**src/rtl/alu_seq_pkg.sv**
```systemverilog
// Shared definitions for alu_seq: op codes, FSM state encoding, op-code width.
// Latency: n/a (definitions only).
// Backpressure: n/a.
package alu_seq_pkg;

    localparam int OP_W = 4;

    localparam logic [OP_W-1:0] OP_AND = 4'b0000;
    localparam logic [OP_W-1:0] OP_OR  = 4'b0001;
    localparam logic [OP_W-1:0] OP_ADD = 4'b0010;
    localparam logic [OP_W-1:0] OP_SLT = 4'b0011;
    localparam logic [OP_W-1:0] OP_NOR = 4'b0100;
    localparam logic [OP_W-1:0] OP_XOR = 4'b0101;
    localparam logic [OP_W-1:0] OP_SUB = 4'b0110;
    localparam logic [OP_W-1:0] OP_MUL = 4'b0111;
    localparam logic [OP_W-1:0] OP_DIV = 4'b1000;

    // ST_DONE keeps the legacy encoding slot; FIX hands straight back to IDLE.
    typedef enum logic [2:0] {
        ST_IDLE = 3'd0,
        ST_MUL  = 3'd1,
        ST_DIV  = 3'd2,
        ST_FIX  = 3'd3,
        ST_DONE = 3'd4
    } state_t;

endpackage

```
**src/rtl/alu_seq_muldiv.sv**
```systemverilog
// Shared iterative unsigned multiplier / restoring divider on one adder.
// Latency: WIDTH cycles after start; done is high during the final step.
// Backpressure: none; once started it runs to completion (or reset).
//
// Ports: start/is_div/mag_a/mag_b load a new job; done flags the last step;
//        acc_hi/acc_lo hold {product} or {remainder, quotient} afterwards.
module alu_seq_muldiv #(
    parameter int WIDTH = 32,
    parameter int CNT_W = $clog2(WIDTH) + 1
) (
    input  logic             clk,
    input  logic             rst_n,
    input  logic             start,
    input  logic             is_div,
    input  logic [WIDTH-1:0] mag_a,
    input  logic [WIDTH-1:0] mag_b,
    output logic             done,
    output logic [WIDTH-1:0] acc_hi,
    output logic [WIDTH-1:0] acc_lo
);

    logic [CNT_W-1:0] cnt_q;
    logic             busy_q;
    logic             div_q;
    logic [WIDTH-1:0] hi_q;
    logic [WIDTH-1:0] lo_q;
    logic [WIDTH-1:0] opb_q;

    logic [WIDTH:0]   rem_sh;
    logic [WIDTH:0]   alu_w;

    // One W+1 bit adder serves both algorithms: add multiplicand for MUL,
    // trial-subtract divisor from the shifted partial remainder for DIV.
    always_comb begin
        rem_sh = {hi_q, lo_q[WIDTH-1]};
        if (div_q) begin
            alu_w = rem_sh - {1'b0, opb_q};
        end else begin
            alu_w = {1'b0, hi_q} + {1'b0, opb_q};
        end
    end

    assign done   = busy_q && (cnt_q == CNT_W'(1));
    assign acc_hi = hi_q;
    assign acc_lo = lo_q;

    always_ff @(posedge clk or negedge rst_n) begin
        if (!rst_n) begin
            cnt_q  <= '0;
            busy_q <= 1'b0;
            div_q  <= 1'b0;
            hi_q   <= '0;
            lo_q   <= '0;
            opb_q  <= '0;
        end else if (start) begin
            cnt_q  <= CNT_W'(WIDTH);
            busy_q <= 1'b1;
            div_q  <= is_div;
            hi_q   <= '0;
            lo_q   <= mag_a;
            opb_q  <= mag_b;
        end else if (busy_q) begin
            cnt_q <= cnt_q - CNT_W'(1);
            if (done) begin
                busy_q <= 1'b0;
            end
            if (div_q) begin
                // Top bit of the trial result set means it went negative:
                // keep (restore) the shifted remainder and shift in a 0.
                if (!alu_w[WIDTH]) begin
                    hi_q <= alu_w[WIDTH-1:0];
                    lo_q <= {lo_q[WIDTH-2:0], 1'b1};
                end else begin
                    hi_q <= rem_sh[WIDTH-1:0];
                    lo_q <= {lo_q[WIDTH-2:0], 1'b0};
                end
            end else if (lo_q[0]) begin
                hi_q <= alu_w[WIDTH:1];
                lo_q <= {alu_w[0], lo_q[WIDTH-1:1]};
            end else begin
                hi_q <= {1'b0, hi_q[WIDTH-1:1]};
                lo_q <= {hi_q[0], lo_q[WIDTH-1:1]};
            end
        end
    end

endmodule

```
**src/rtl/alu_seq.sv**
```systemverilog
// Registered ALU with valid/ready handshake; iterative MUL/DIV/REM.
// Latency: 1 cycle for logic/add/sub/slt/special DIV/illegal; WIDTH+2 for MUL/DIV.
// Backpressure: outputs hold while out_valid && !out_ready; in_ready low until drained.
//
// Ports: in_valid/in_ready + a, b, op, unsig form the request; out_valid/out_ready
//        + result, result_hi, compout, overflow, div_by_zero, illegal_op the response.
module alu_seq
    import alu_seq_pkg::*;
#(
    parameter int WIDTH = 32,
    parameter int CNT_W = $clog2(WIDTH) + 1
) (
    input  logic             clk,
    input  logic             rst_n,
    input  logic             in_valid,
    output logic             in_ready,
    input  logic [WIDTH-1:0] a,
    input  logic [WIDTH-1:0] b,
    input  logic [OP_W-1:0]  op,
    input  logic             unsig,
    output logic             out_valid,
    input  logic             out_ready,
    output logic [WIDTH-1:0] result,
    output logic [WIDTH-1:0] result_hi,
    output logic             compout,
    output logic             overflow,
    output logic             div_by_zero,
    output logic             illegal_op
);

    localparam logic [WIDTH-1:0] SMIN = {1'b1, {(WIDTH-1){1'b0}}};

    state_t           state_q;
    logic             accept;
    logic             multi;

    logic             sign_a;
    logic             sign_b;
    logic             lt;
    logic [WIDTH:0]   add_w;
    logic [WIDTH:0]   sub_w;
    logic             b_zero;
    logic             div_ovf;
    logic [WIDTH-1:0] mag_a;
    logic [WIDTH-1:0] mag_b;

    logic [WIDTH-1:0] sc_res;
    logic [WIDTH-1:0] sc_hi;
    logic             sc_ovf;
    logic             sc_dbz;
    logic             sc_ill;

    // Context of the in-flight MUL/DIV, captured at accept.
    logic             p_div_q;
    logic             p_unsig_q;
    logic             p_cmp_q;
    logic             neg_q;
    logic             rneg_q;

    logic             md_done;
    logic [WIDTH-1:0] md_hi;
    logic [WIDTH-1:0] md_lo;

    logic [2*WIDTH-1:0] prod_s;
    logic [WIDTH-1:0]   fx_res;
    logic [WIDTH-1:0]   fx_hi;
    logic               fx_ovf;

    logic             out_valid_q;
    logic [WIDTH-1:0] result_q;
    logic [WIDTH-1:0] result_hi_q;
    logic             compout_q;
    logic             overflow_q;
    logic             dbz_q;
    logic             ill_q;

    assign in_ready = (state_q == ST_IDLE) && (!out_valid_q || out_ready);
    assign accept   = in_valid && in_ready;

    assign sign_a  = a[WIDTH-1];
    assign sign_b  = b[WIDTH-1];
    assign add_w   = {1'b0, a} + {1'b0, b};
    assign sub_w   = {1'b0, a} - {1'b0, b};
    assign lt      = unsig ? (a < b) : ($signed(a) < $signed(b));
    assign b_zero  = (b == '0);
    assign div_ovf = !unsig && (a == SMIN) && (b == '1);
    // Signed MIN maps to 2^(WIDTH-1), which still fits as an unsigned magnitude.
    assign mag_a   = (!unsig && sign_a) ? -a : a;
    assign mag_b   = (!unsig && sign_b) ? -b : b;

    assign multi = (op == OP_MUL) || ((op == OP_DIV) && !b_zero && !div_ovf);

    always_comb begin
        sc_res = '0;
        sc_hi  = '0;
        sc_ovf = 1'b0;
        sc_dbz = 1'b0;
        sc_ill = 1'b0;
        case (op)
            OP_AND: sc_res = a & b;
            OP_OR:  sc_res = a | b;
            OP_ADD: begin
                sc_res = add_w[WIDTH-1:0];
                sc_ovf = unsig ? add_w[WIDTH]
                               : ((sign_a == sign_b) && (add_w[WIDTH-1] != sign_a));
            end
            OP_SLT: sc_res = {{(WIDTH-1){1'b0}}, lt};
            OP_NOR: sc_res = ~(a | b);
            OP_XOR: sc_res = a ^ b;
            OP_SUB: begin
                sc_res = sub_w[WIDTH-1:0];
                // sub_w[WIDTH] is the borrow, i.e. unsigned a < b.
                sc_ovf = unsig ? sub_w[WIDTH]
                               : ((sign_a != sign_b) && (sub_w[WIDTH-1] != sign_a));
            end
            OP_MUL: begin
                // Handled by the iterator; nothing loads from here.
            end
            OP_DIV: begin
                if (b_zero) begin
                    sc_res = '1;
                    sc_hi  = a;
                    sc_dbz = 1'b1;
                end else if (div_ovf) begin
                    sc_res = SMIN;
                    sc_ovf = 1'b1;
                end
            end
            default: sc_ill = 1'b1;
        endcase
    end

    alu_seq_muldiv #(
        .WIDTH (WIDTH),
        .CNT_W (CNT_W)
    ) u_muldiv (
        .clk    (clk),
        .rst_n  (rst_n),
        .start  (accept && multi),
        .is_div (op == OP_DIV),
        .mag_a  (mag_a),
        .mag_b  (mag_b),
        .done   (md_done),
        .acc_hi (md_hi),
        .acc_lo (md_lo)
    );

    // Sign correction of the magnitude result. MUL negates the full 2W product;
    // DIV negates quotient and remainder independently (remainder follows a).
    always_comb begin
        prod_s = neg_q ? -{md_hi, md_lo} : {md_hi, md_lo};
        fx_res = '0;
        fx_hi  = '0;
        fx_ovf = 1'b0;
        if (p_div_q) begin
            fx_res = neg_q  ? -md_lo : md_lo;
            fx_hi  = rneg_q ? -md_hi : md_hi;
        end else begin
            fx_res = prod_s[WIDTH-1:0];
            fx_hi  = prod_s[2*WIDTH-1:WIDTH];
            fx_ovf = p_unsig_q ? (fx_hi != '0)
                               : (fx_hi != {WIDTH{prod_s[WIDTH-1]}});
        end
    end

    always_ff @(posedge clk or negedge rst_n) begin
        if (!rst_n) begin
            state_q     <= ST_IDLE;
            p_div_q     <= 1'b0;
            p_unsig_q   <= 1'b0;
            p_cmp_q     <= 1'b0;
            neg_q       <= 1'b0;
            rneg_q      <= 1'b0;
            out_valid_q <= 1'b0;
            result_q    <= '0;
            result_hi_q <= '0;
            compout_q   <= 1'b0;
            overflow_q  <= 1'b0;
            dbz_q       <= 1'b0;
            ill_q       <= 1'b0;
        end else begin
            case (state_q)
                ST_IDLE: begin
                    if (accept && multi) begin
                        state_q <= (op == OP_MUL) ? ST_MUL : ST_DIV;
                    end
                end
                ST_MUL, ST_DIV: begin
                    if (md_done) begin
                        state_q <= ST_FIX;
                    end
                end
                ST_FIX:  state_q <= ST_IDLE;
                default: state_q <= ST_IDLE;
            endcase

            if (accept && multi) begin
                p_div_q   <= (op == OP_DIV);
                p_unsig_q <= unsig;
                p_cmp_q   <= lt;
                neg_q     <= !unsig && (sign_a ^ sign_b);
                rneg_q    <= !unsig && sign_a;
            end

            if (accept && !multi) begin
                out_valid_q <= 1'b1;
                result_q    <= sc_res;
                result_hi_q <= sc_hi;
                compout_q   <= lt;
                overflow_q  <= sc_ovf;
                dbz_q       <= sc_dbz;
                ill_q       <= sc_ill;
            end else if (state_q == ST_FIX) begin
                out_valid_q <= 1'b1;
                result_q    <= fx_res;
                result_hi_q <= fx_hi;
                compout_q   <= p_cmp_q;
                overflow_q  <= fx_ovf;
                dbz_q       <= 1'b0;
                ill_q       <= 1'b0;
            end else if (out_ready) begin
                // Drained with nothing new: drop valid, flags keep last values.
                out_valid_q <= 1'b0;
            end
        end
    end

    assign out_valid   = out_valid_q;
    assign result      = result_q;
    assign result_hi   = result_hi_q;
    assign compout     = compout_q;
    assign overflow    = overflow_q;
    assign div_by_zero = dbz_q;
    assign illegal_op  = ill_q;

endmodule

```
**config.mk**
```make
export PLATFORM = asap7
export DESIGN_NAME = alu_seq
export DESIGN_NICKNAME = d
export VERILOG_FILES = /design/src/rtl/alu_seq_pkg.sv /design/src/rtl/alu_seq_muldiv.sv /design/src/rtl/alu_seq.sv
export SDC_FILE = /design/constraint.sdc
export NUM_CORES = 1
export LEC_CHECK = 0
export ABC_AREA = 1
export BUFFER_PORTS_ARGS = -buffer_cell BUFx2_ASAP7_75t_R
export CAP_MARGIN = 30
export CORE_MARGIN = 2.5
export CORE_UTILIZATION = 65
export CORNER = TC
export DETAILED_ROUTE_END_ITERATION = 12
export PLACE_DENSITY = 0.95
export SKIP_LAST_GASP = 1
export SYNTH_ARGS = -nofsm -noshare
export SYNTH_HDL_FRONTEND = slang
export SYNTH_SLANG_ARGS = --single-unit
```
**constraint.sdc**
```tcl
# times in ps, capacitances in fF
create_clock -name clk -period 1330 [get_ports clk]
set_input_delay 133 -clock clk [delete_from_list [all_inputs] [get_ports clk]]
set_output_delay 133 -clock clk [all_outputs]
set_load 1 [all_outputs]
```
==> results of run 1 <==
[layout by cell type, fill, tap and decap left out, types with 3 or more instances in the layout]
cell,netlist,final
OR4x1,12,12
DFFASRHQNx1,179,179
AOI221x1,23,23
AOI211x1,10,10
INVx4,1,5
BUFx8,0,3
AOI21x1,257,257
NAND2x1,463,463
NOR3x1,22,22
OR3x1,57,57
AND4x1,22,22
INVx1,489,487
MAJx2,4,4
BUFx2,181,142
OA22x2,4,4
OAI22x1,19,19
AO31x2,4,4
NAND3x1,44,44
AO21x1,439,439
NAND2x2,4,4
OA21x2,117,117
INVx2,2,3
NOR2x1,490,490
TIEHIx1,1,179
AO32x1,6,6
FAx1,5,5
BUFx3,31,18
AO22x1,12,12
INVx3,4,5
OAI21x1,238,238
AOI22x1,59,59
OR2x2,14,14
BUFx16f,0,16
AO221x1,11,11
XOR2x2,213,213
OA211x2,9,9
XNOR2x2,50,50
AND2x2,244,244
AND3x1,113,113
[path summary, 6_finish.rpt]
| kind | startpoint | to | slack, ps |
|---|---|---|---|
| worst max-delay path | unsig | u_muldiv.acc_hi[22]$_DFFE_PN0P_ | 534 |
| worst min-delay path | result_hi[4]$_DFFE_PN0P_ | result_hi[4]$_DFFE_PN0P_ | 59 |
| worst max register to register | state_q[0]$_DFFE_PN0P_ | u_muldiv.acc_hi[22]$_DFFE_PN0P_ | 664 |
| worst min register to register | result_hi[4]$_DFFE_PN0P_ | result_hi[4]$_DFFE_PN0P_ | 59 |
| max in group asynchronous | rst_n | u_muldiv.opb_q[10]$_DFFE_PN0P_ | 1068 |
| min in group asynchronous | rst_n | result_hi[29]$_DFFE_PN0P_ | 71 |
[registers in the layout, summed over array words and instances (netlist names), 2 cells and up]
register         flops
result              32
state_q              2
u_muldiv.cnt_q       6
u_muldiv.opb_q      32
u_muldiv.acc_lo     32
u_muldiv.acc_hi     32
result_hi           32
[layer usage]
| metal | vias up | global-route usage [%] | part of all wire (%) | routed length (µm) |
|---|---|---|---|---|
| M1 | 12700 | - | - | - |
| M2 | 18800 | 31.7 | 25 | 3230 |
| M3 | 4308 | 32.9 | 48 | 6200 |
| M4 | 735 | 7.58 | 20 | 2590 |
| M5 | 48 | 5.66 | 6.0 | 771 |
| M6 | 10 | 0.228 | 0.34 | 44 |
| M7 | - | 0.353 | 0.25 | 32 |
[through the flow]
stage / setup WS, ps / hold slack [ps]
floorplan: 799 / 54.7
global placement: 497 / 58.4
detailed placement: 493 / 57.7
CTS: 568 / 58.6
global route: 532 / 59.6
finish: 534 / 59.0
[worst register-to-register path: cells and delay by family (launching register included)]
kind	cells	stage delay, ps
flip-flops	1	71
AND/OR/NAND/NOR	7	432
buffers and inverters	2	137
[power by group]
part           leakage (nW)  switching (mW)  internal (mW)
Clock                  10.7          0.0747         0.0987
Combinational           279           0.999          0.721
Sequential             31.6           0.149          0.268
Total                   322            1.22           1.09
[final cells by class]
| class | count | area, µm² | area share [%] |
|---|---|---|---|
| Timing Repair Buffer | 162 | 12.3 | 2.80 |
| Sequential cell | 179 | 67.9 | 15.5 |
| Clock inverter | 10 | 1.50 | 0.343 |
| Tap cell | 233 | 6.79 | 1.55 |
| Inverter | 496 | 21.9 | 5.02 |
| Tie cell | 179 | 7.83 | 1.79 |
| Multi-Input combinational cell | 2977 | 313 | 71.6 |
| Clock buffer | 21 | 5.93 | 1.36 |
[cells by family (layout without fill, tap and decap cells)]
group	after synthesis	in the layout
and+or+nand+nor	1496	1496
AOI/OAI and AO/OA	1209	1209
buffers and inverters	713	689
xor gates and xnor gates	263	263
DFF	179	179
adders and majority gates	9	9
other	1	179
==> metrics.txt, run 1 <==
status=complete, no violations; Synth area leader=DFFASRHQNx1; Clock Tree Buf Depth=2; Tmin final=796 ps; core area=636 µm²; Power Density=approximately 5300 mW/mm²; die width=30.4 µm; Max Cap Viol=0; post-synth top area share=16.2%; overall power=2.31 mW; Buf/Inv on CP=5; Leakage=322 nW; CTS tree=built; number of synthesized register bits=approximately 180; Synth area leaders=DFFASRHQNx1 (16%), NOR2x1 (10%), NAND2x1 (9.7%), AO21x1 (9.2%), XOR2x2 (8.1%); worst-skew pair later-pin latency=86 ps; H-tree depth=4; adder and majority cell fraction of the synthesized area=0.368%; Vias/cell=between 8 and 9; # Post-CTS Setup Buffers=0; Starting DRT DRC Count=938; Primary FF master, synth=DFFASRHQNx1; Residual DRC=0; critical path peak fanout=51; largest net degree at the start of global routing=100; diode count=0; FFs w/ async S/R, synth=100%; Worst Path Required=1385 ps; post-cts sizing count=0; IO buf count=~140; Syn. warnings=1; Tot GR Track Use=16.0%; count leader, synth=NOR2x1; CTS Root Cell=BUFx8; max-slew violation count=0; Hold Path Cell Cnt=1; total gr overflow=0; Avg Cell Area, Syn=0.108 µm²; IR drop worst, VDD=2520 µV; Die Y=30.4 µm; wire per inst=3.02 µm; FMAX=approximately 1300 MHz; CP cell instances=BUFx2 > INVx1 > NAND2x1 > BUFx3 > INVx1 > AND3x1 > AND4x1 > NAND3x1 > NOR2x1 > OAI21x1 > NAND2x2 > NAND2x2 > INVx3 > NAND2x1 > NAND2x1; CP endpoint kind=flip-flop; largest family of logic cells by synthesized area=simple AND/OR/NAND/NOR gates; fin crit share=59.8%; routed wire length=12.9 mm; Area Growth Syn to Fin=4.24%; slowest stage cell, crit path=INVx3; Compound-Gate Fraction of Synth Area=about a third; Clock Pin Slew Worst Setup and Hold Paths=between 10 and 15 ps; placed insts=~4,200; CTS buffer count=17; Via Count=36,600; I/O pin count=between 100 and 150; vias in the first global route=32,100; Synth top cells by count=NOR2x1 (490), INVx1 (489), NAND2x1 (463), AO21x1 (439), AOI21x1 (257); placed cell areas=430 µm²; Stages on worst setup path=15; detailed placement HPWL=10.3 mm; sequential area share after synthesis=16.2%; Clock Skew=approximately 9.8 ps; critical setup path kind=input pin to flip-flop; # hold bufs at CTS=0; worst r2r path cells=9; Hold Vio Cnt, Final=0; routability cong.=0.673; Crit path largest cell delay=111 ps; global-route wire length before repair=approximately 19 mm; antenna-violating nets left=0; arrival time worst endpoint=850 ps; family with the most delay on the worst path=simple AND/OR/NAND/NOR gates; Synth Cell Area=420 µm²; final setup violation count=0; critical path's most frequent cell=NAND2x1; final net count=4,090; slew margin rel.=9.01%; Initial Util=66.0%; post-synthesis cell type count=48; post-synthesis simple-gate area fraction=32.7%; worst-margin pin slew=about 290 ps; Setup crit start kind=input pin; full die area=925 µm²; fillcell total=2,927; Mapped Cells=3,870; proportion of layout cells with a drive suffix above 1=21.7%; fin area=between 400 and 500 µm²; First-pass DRT Iterations=4; final core utilization=around 69%; Placement Rows=93; # clock sinks=179; XOR/XNOR Fraction of Synth Area=between 10% and 20%; RSZ-0062 raised after global routing=no; setup TNS=0 ps; Hold WC Path Type=flip-flop to flip-flop; post-route insts no fill=4,257
No activity file was read; power rests on OpenSTA's default activity.
==> run 2: changes to the inputs <==
Settings changed: ABC_AREA 1 to 0, CORE_UTILIZATION 65 to 64.
Clock period 1330 ps to 822 ps, I/O delays scaled along.
==> run 2 against run 1 <==
Effect of this change: the flow now finishes with violations (max-slew violations); routed wire length down 7.9%; power fell by 72%; global-route usage shrank 0.41 points.
==> metrics.txt, run 2 <==
detailed placement HPWL=roughly 8.8 mm; most frequent cells in the layout=AO21x1 (302), AND2x2 (288), XNOR2x2 (284), INVx1 (245), OA21x2 (201); final net count=3,356; largest net degree at the start of global routing=101; routability cong.=0.690; Area Growth Syn to Fin=3.41%; NetSw=0.231 mW; Sw Share=35.3%; critical path peak fanout=27; Reg power frac=26.1%; Clock Tree Buf Depth=2; critical setup path kind=flip-flop to flip-flop; Die Y=29.4 µm; total gr overflow=0; Int Power=0.424 mW; post-synthesis cell type count=44; fin area=395 µm²; IO buf count=between 100 and 150; arrival time worst endpoint=740 ps; RSZ-0062 raised after global routing=no; core area=585 µm²; Syn. warnings=1; fillcell total=approximately 2,600; Max Cap Viol=0; Residual DRC=0; # hold bufs at CTS=0; Clk pwr share=44.7%; CTS buffer count=17; global-route wire length before repair=17.0 mm; proportion of layout cells with a drive suffix above 1=42.8%; placed cell areas=387 µm²; CTS tree=built; most common cell after layout, fill and taps aside=AO21x1; # Post-CTS Setup Buffers=0; slew margin rel.=-3.63%; # clock sinks=approximately 180; Worst R2R Setup Slack=~160 ps; number of synthesized register bits=around 180; Power Density=1660 mW/mm²; H-tree depth=4; FMAX=1500 MHz; die width=29.4 µm; diode count=0; vias in the first global route=28,600; antenna-violating nets left=0; Mapped Cells=3,199; Setup crit start kind=flip-flop; I/O pin count=approximately 140; Tot GR Track Use=15.6%; r2r endpoint=u_muldiv.acc_lo[0]$_DFFE_PN0P_; Synth top cells by count=AO21x1 (302), AND2x2 (288), XNOR2x2 (284), BUFx2 (272), INVx1 (247); Primary FF master, synth=DFFASRHQNx1; full die area=866 µm²; Vias/cell=9.83; failing checks=max-slew violations; WHS Endpoint=out_valid$_DFFE_PN0P_; Synth Cell Area=~380 µm²; Synth area leaders=DFFASRHQNx1 (18%), XNOR2x2 (12%), AO21x1 (6.9%), AND2x2 (6.6%), OA21x2 (5.4%); Clock Pin Slew Worst Setup and Hold Paths=15 ps; Leakage=393 nW; Hold Vio Cnt, Final=0; setup TNS=0 ps; First-pass DRT Iterations=5; fin crit share=81.0%; Hold WC Path Type=input pin to flip-flop; Tmin final=between 600 and 700 ps; wire per inst=~3.4 µm; worst r2r path cells=11; max-slew violation count=30; Via Count=34,100; CTS Root Cell=BUFx8; IR drop worst, VDD=2080 µV; Starting DRT DRC Count=1,302; Synth area leader=DFFASRHQNx1; post-cts sizing count=0; post-synth top area share=17.8%; Worst Path Required=897 ps; count leader, synth=AO21x1; sequential area share after synthesis=17.8%; final setup violation count=0; worst-margin pin slew=332 ps; Comb power frac=29.3%; Hold Path Cell Cnt=2; routed wire length=11.9 mm; CP endpoint kind=flip-flop; Placement Rows=89; worst-skew pair later-pin latency=86 ps; FFs w/ async S/R, synth=100%; status=finished with violations; Hold Crit Start=out_ready; Initial Util=65.2%; Avg Cell Area, Syn=0.119 µm²; r2r startpoint=u_muldiv.acc_hi[6]$_DFFE_PN0P_; Clock Skew=9.06 ps
run 2: cell types whose count changed after synthesis, moves of 130 or more:
| cell | change |
|---|---|
| AO21x1 | -137 |
| AOI21x1 | -188 |
| INVx1 | -242 |
| NAND2x1 | -327 |
| NOR2x1 | -393 |
| OAI21x1 | -199 |
| XNOR2x2 | +234 |
| XOR2x2 | -130 |
run 2: layout make-up:
type / count / area (µm²) / area share, %
well taps: 178 / 5.19 / 1.31
tie cells: 179 / 7.83 / 1.98
repair buffers: 165 / 12.9 / 3.28
clock buffers: 22 / 6.30 / 1.60
clock inverters: 9 / 1.62 / 0.410
multi-input cells: 2488 / 282 / 71.5
flip-flops and latches: 179 / 67.9 / 17.2
inverters: 248 / 10.9 / 2.76
run 2: metal layers:
layer / up-vias / track usage (%) / wire length (µm)
M1: 11300 / - / -
M7: - / 0.0968 / 8
M4: 645 / 8.98 / 2820
M2: 17300 / 32.3 / 2980
M6: 4 / 0.619 / 107
M3: 4716 / 30.3 / 5380
M5: 63 / 4.37 / 572
run 2: worst max-delay path: stages, from the launching register on:
cell and delay [ps]:
DFFASRHQNx1 130, INVx1 52, AO22x1 40, AO32x1 37
OA211x2 36, AO211x2 31, AND4x1 25, NOR3x1 37
NOR2x1 115, OA211x2 91, AO221x1 33, OA21x2 19
run 2: logic make-up after synthesis:
kind of cell             after synthesis  synth area share (%)
other                                  1                0.0115
XOR/XNOR                             369                  15.5
AO/OA/AOI/OAI                       1011                  30.7
adder cells (fa/ha/maj)               90                  3.19
buffers and inverters                531                  8.31
flip-flops                           179                  17.8
AND/OR/NAND/NOR                     1018                  24.6
run 2: how the worst max path moves through the flow:
| stage | from | endpoint | slack, ps | depth (start not counted) |
|---|---|---|---|---|
| floorplan | u_muldiv.opb_q[0]$_DFFE_PN0P_ | u_muldiv.acc_hi[2]$_DFFE_PN0P_ | 288 | 16 |
| global placement | u_muldiv.acc_hi[6]$_DFFE_PN0P_ | u_muldiv.acc_lo[0]$_DFFE_PN0P_ | 192 | 11 |
| detailed placement | u_muldiv.acc_hi[6]$_DFFE_PN0P_ | u_muldiv.acc_lo[0]$_DFFE_PN0P_ | 177 | 11 |
| CTS | u_muldiv.acc_hi[6]$_DFFE_PN0P_ | u_muldiv.acc_lo[0]$_DFFE_PN0P_ | 172 | 11 |
| global route | u_muldiv.acc_hi[6]$_DFFE_PN0P_ | u_muldiv.acc_lo[0]$_DFFE_PN0P_ | 147 | 11 |
| finish | u_muldiv.acc_hi[6]$_DFFE_PN0P_ | u_muldiv.acc_lo[0]$_DFFE_PN0P_ | 156 | 11 |
run 2: per-stage QoR:
step	utilization (%)	hold WS, ps	power [mW]	std cells	setup slack, ps
after global placement	66.1	59.5	0.359	3437	192
after detailed placement	66.1	60.1	0.361	3437	177
after global routing	67.5	6.29	0.665	3468	147
final	67.5	9.23	0.655	3468	156
after floorplan	-	54.8	0.330	3377	288
after CTS	67.5	8.14	0.647	3468	172
run 2: power groups by stage:
stage                     clock network (mW)  logic [mW]  registers, mW
after floorplan                            0       0.156          0.175
after global placement                     0       0.184          0.175
after global routing                   0.299       0.195          0.171
after detailed placement                   0       0.186          0.175
after CTS                              0.289       0.186          0.171
final                                  0.293       0.192          0.171
==> run 3: changes to the inputs <==
Settings changed: ABC_AREA 0 to 1, CORE_UTILIZATION 64 to 58, PLACE_DENSITY 0.95 to 0.91.
Clock period 822 ps to 601 ps, I/O delays scaled along.
==> run 3 against run 2 <==
Effect of this change: the flow finishes with violations (negative hold slack); worst setup slack got worse by 100 ps; fmax rose by 22%; non-clock buffer count rose by 46; flip-flop and latch count did not move; register-to-register slack got worse by 100 ps; routed wire length rose by 7.7%; critical path type unchanged; largest cell class unchanged; largest power group is now combinational cells.
==> metrics.txt, run 3 (synthesis gave the netlist of run 1 again) <==
status=finished with violations; failing checks=negative hold slack; Starting DRT DRC Count=835; max-slew violation count=0; Hold WS=-2.55 ps; # clock sinks=between 150 and 200; CTS buffer count=17; IR drop worst, VDD=approximately 7300 µV; critical path peak fanout=19; final core utilization=a little over three fifths; Power Density=approximately 12,000 mW/mm²; arrival time worst endpoint=608 ps; Clock Pin Slew Worst Setup and Hold Paths=16 ps; most common cell after layout, fill and taps aside=NOR2x1; Tmin final=547 ps; placed cell areas=435 µm²; Initial Util=59.1%; placed insts=4,287; detailed placement HPWL=10.4 mm; Max Cap Viol=0; post-cts sizing count=0; Setup crit start kind=flip-flop; die width=31.9 µm; Via Count=~36,000; Buf/Inv on CP=2; post-route insts no fill=4,320; I/O pin count=143; First-pass DRT Iterations=5; worst-skew pair later-pin latency=90 ps; largest net degree at the start of global routing=116; diode count=0; slew margin rel.=23.1%; M2 usage=a little under 30%; Reg area=just under 70 µm²; Leakage=~330 nW; Area Growth Syn to Fin=5.68%; FMAX=approximately 1800 MHz; Worst Path Required=662 ps; antenna-violating nets left=0; routed wire length=roughly 13 mm; vias in the first global route=31,900; Tot GR Track Use=14.6%; core area=between 700 and 800 µm²; total gr overflow=0; fin area=444 µm²; Clock Skew=14.9 ps; Vias/cell=8.43; slowest stage cell, crit path=DFFASRHQNx1; wire per inst=2.96 µm; Die Y=approximately 32 µm; GRT Max-Usage Layer=M2; worst-margin pin slew=between 200 and 250 ps; IO buf count=about 140; CTS tree=built; GR Layer Usage M4=under 10%; CP endpoint kind=flip-flop; Crit path largest cell delay=96 ps; fillcell total=3,487; CP cell instances=INVx3 > NAND2x1 > NAND2x1 > NOR2x1 > AOI21x1 > OAI21x1 > AOI21x1 > OAI21x1 > AOI21x1 > NAND2x2 > BUFx3 > OAI21x1 > AOI21x1 > OAI21x1 > NAND2x1; full die area=0.00102 mm²; Clock Tree Buf Depth=2; most frequent cells in the layout=NOR2x1 (490), INVx1 (487), NAND2x1 (463), AO21x1 (439), AOI21x1 (257); global-route wire length before repair=18.4 mm; final net count=around 4,100; family with the most delay on the worst path=compound AO/OA/AOI/OAI gates; setup TNS=0 ps; critical setup path kind=flip-flop to flip-flop; RSZ-0062 raised after global routing=no; final setup violation count=0; Hold WC Path Type=input pin to asynchronous set/reset pin; fin crit share=91.1%; H-tree depth=4; Placement Rows=98; Residual DRC=0; routability cong.=0.687; area of the multi-input gates=313 µm²; proportion of layout cells with a drive suffix above 1=22.7%; Hold Vio Cnt, Final=5; GR Util M3=29.7%; CTS Root Cell=BUFx8
## run 3: layout make-up
class                           count  area share [%]
Clock buffer                       18            1.24
Clock inverter                     14           0.700
Inverter                          496            4.95
Multi-Input combinational cell   2977            70.6
Sequential cell                   179            15.3
Tap cell                          246            1.62
Tie cell                          179            1.77
Timing Repair Buffer              211            3.78
## run 3: layer usage
metal	share of wire (%)	wire length, µm
M2	26	3340
M3	48	6130
M6	0.23	30
M4	20	2580
M7	0.031	4
M5	5.4	694
## run 3: final timing paths
| check | start | to | slack (ps) | cells after the start |
|---|---|---|---|---|
| min in group clk | a[9] | result_hi[9]$_DFFE_PN0P_ | 3 | 3 |
| setup / recovery | u_muldiv.acc_hi[2]$_DFFE_PN0P_ | u_muldiv.acc_hi[18]$_DFFE_PN0P_ | 54 | 15 |
| max in group asynchronous | rst_n | u_muldiv.acc_lo[30]$_DFFE_PN0P_ | 423 | 3 |
| hold reg to reg | result_hi[24]$_DFFE_PN0P_ | result_hi[24]$_DFFE_PN0P_ | 59 | 1 |
| setup reg to reg | u_muldiv.acc_hi[2]$_DFFE_PN0P_ | u_muldiv.acc_hi[18]$_DFFE_PN0P_ | 54 | 15 |
| hold / removal | rst_n | u_muldiv.acc_hi[3]$_DFFE_PN0P_ | -3 | 2 |
## run 3: where the power goes
part / internal (mW) / leakage (nW) / switching [mW]
Sequential: 0.593 / 31.6 / 0.258
Clock: 0.215 / 11.2 / 0.186
Combinational: 1.62 / 287 / 2.28
Total: 2.42 / 330 / 2.72
## run 3: repair_timing
item,CTS,global route
hold endpoints to repair,22,0
setup buffers,0,0
setup endpoints to repair,0,0
hold buffers,1,0
## run 3: through the flow
stage | setup slack [ps] | power [mW]
2_1_floorplan | 138 | 4.12
3_3_place_gp | 78.9 | 4.61
3_5_place_dp | 72.3 | 4.66
4_1_cts | 70.6 | 5.07
5_1_grt | 45.0 | 5.28
6_report | 53.6 | 5.15
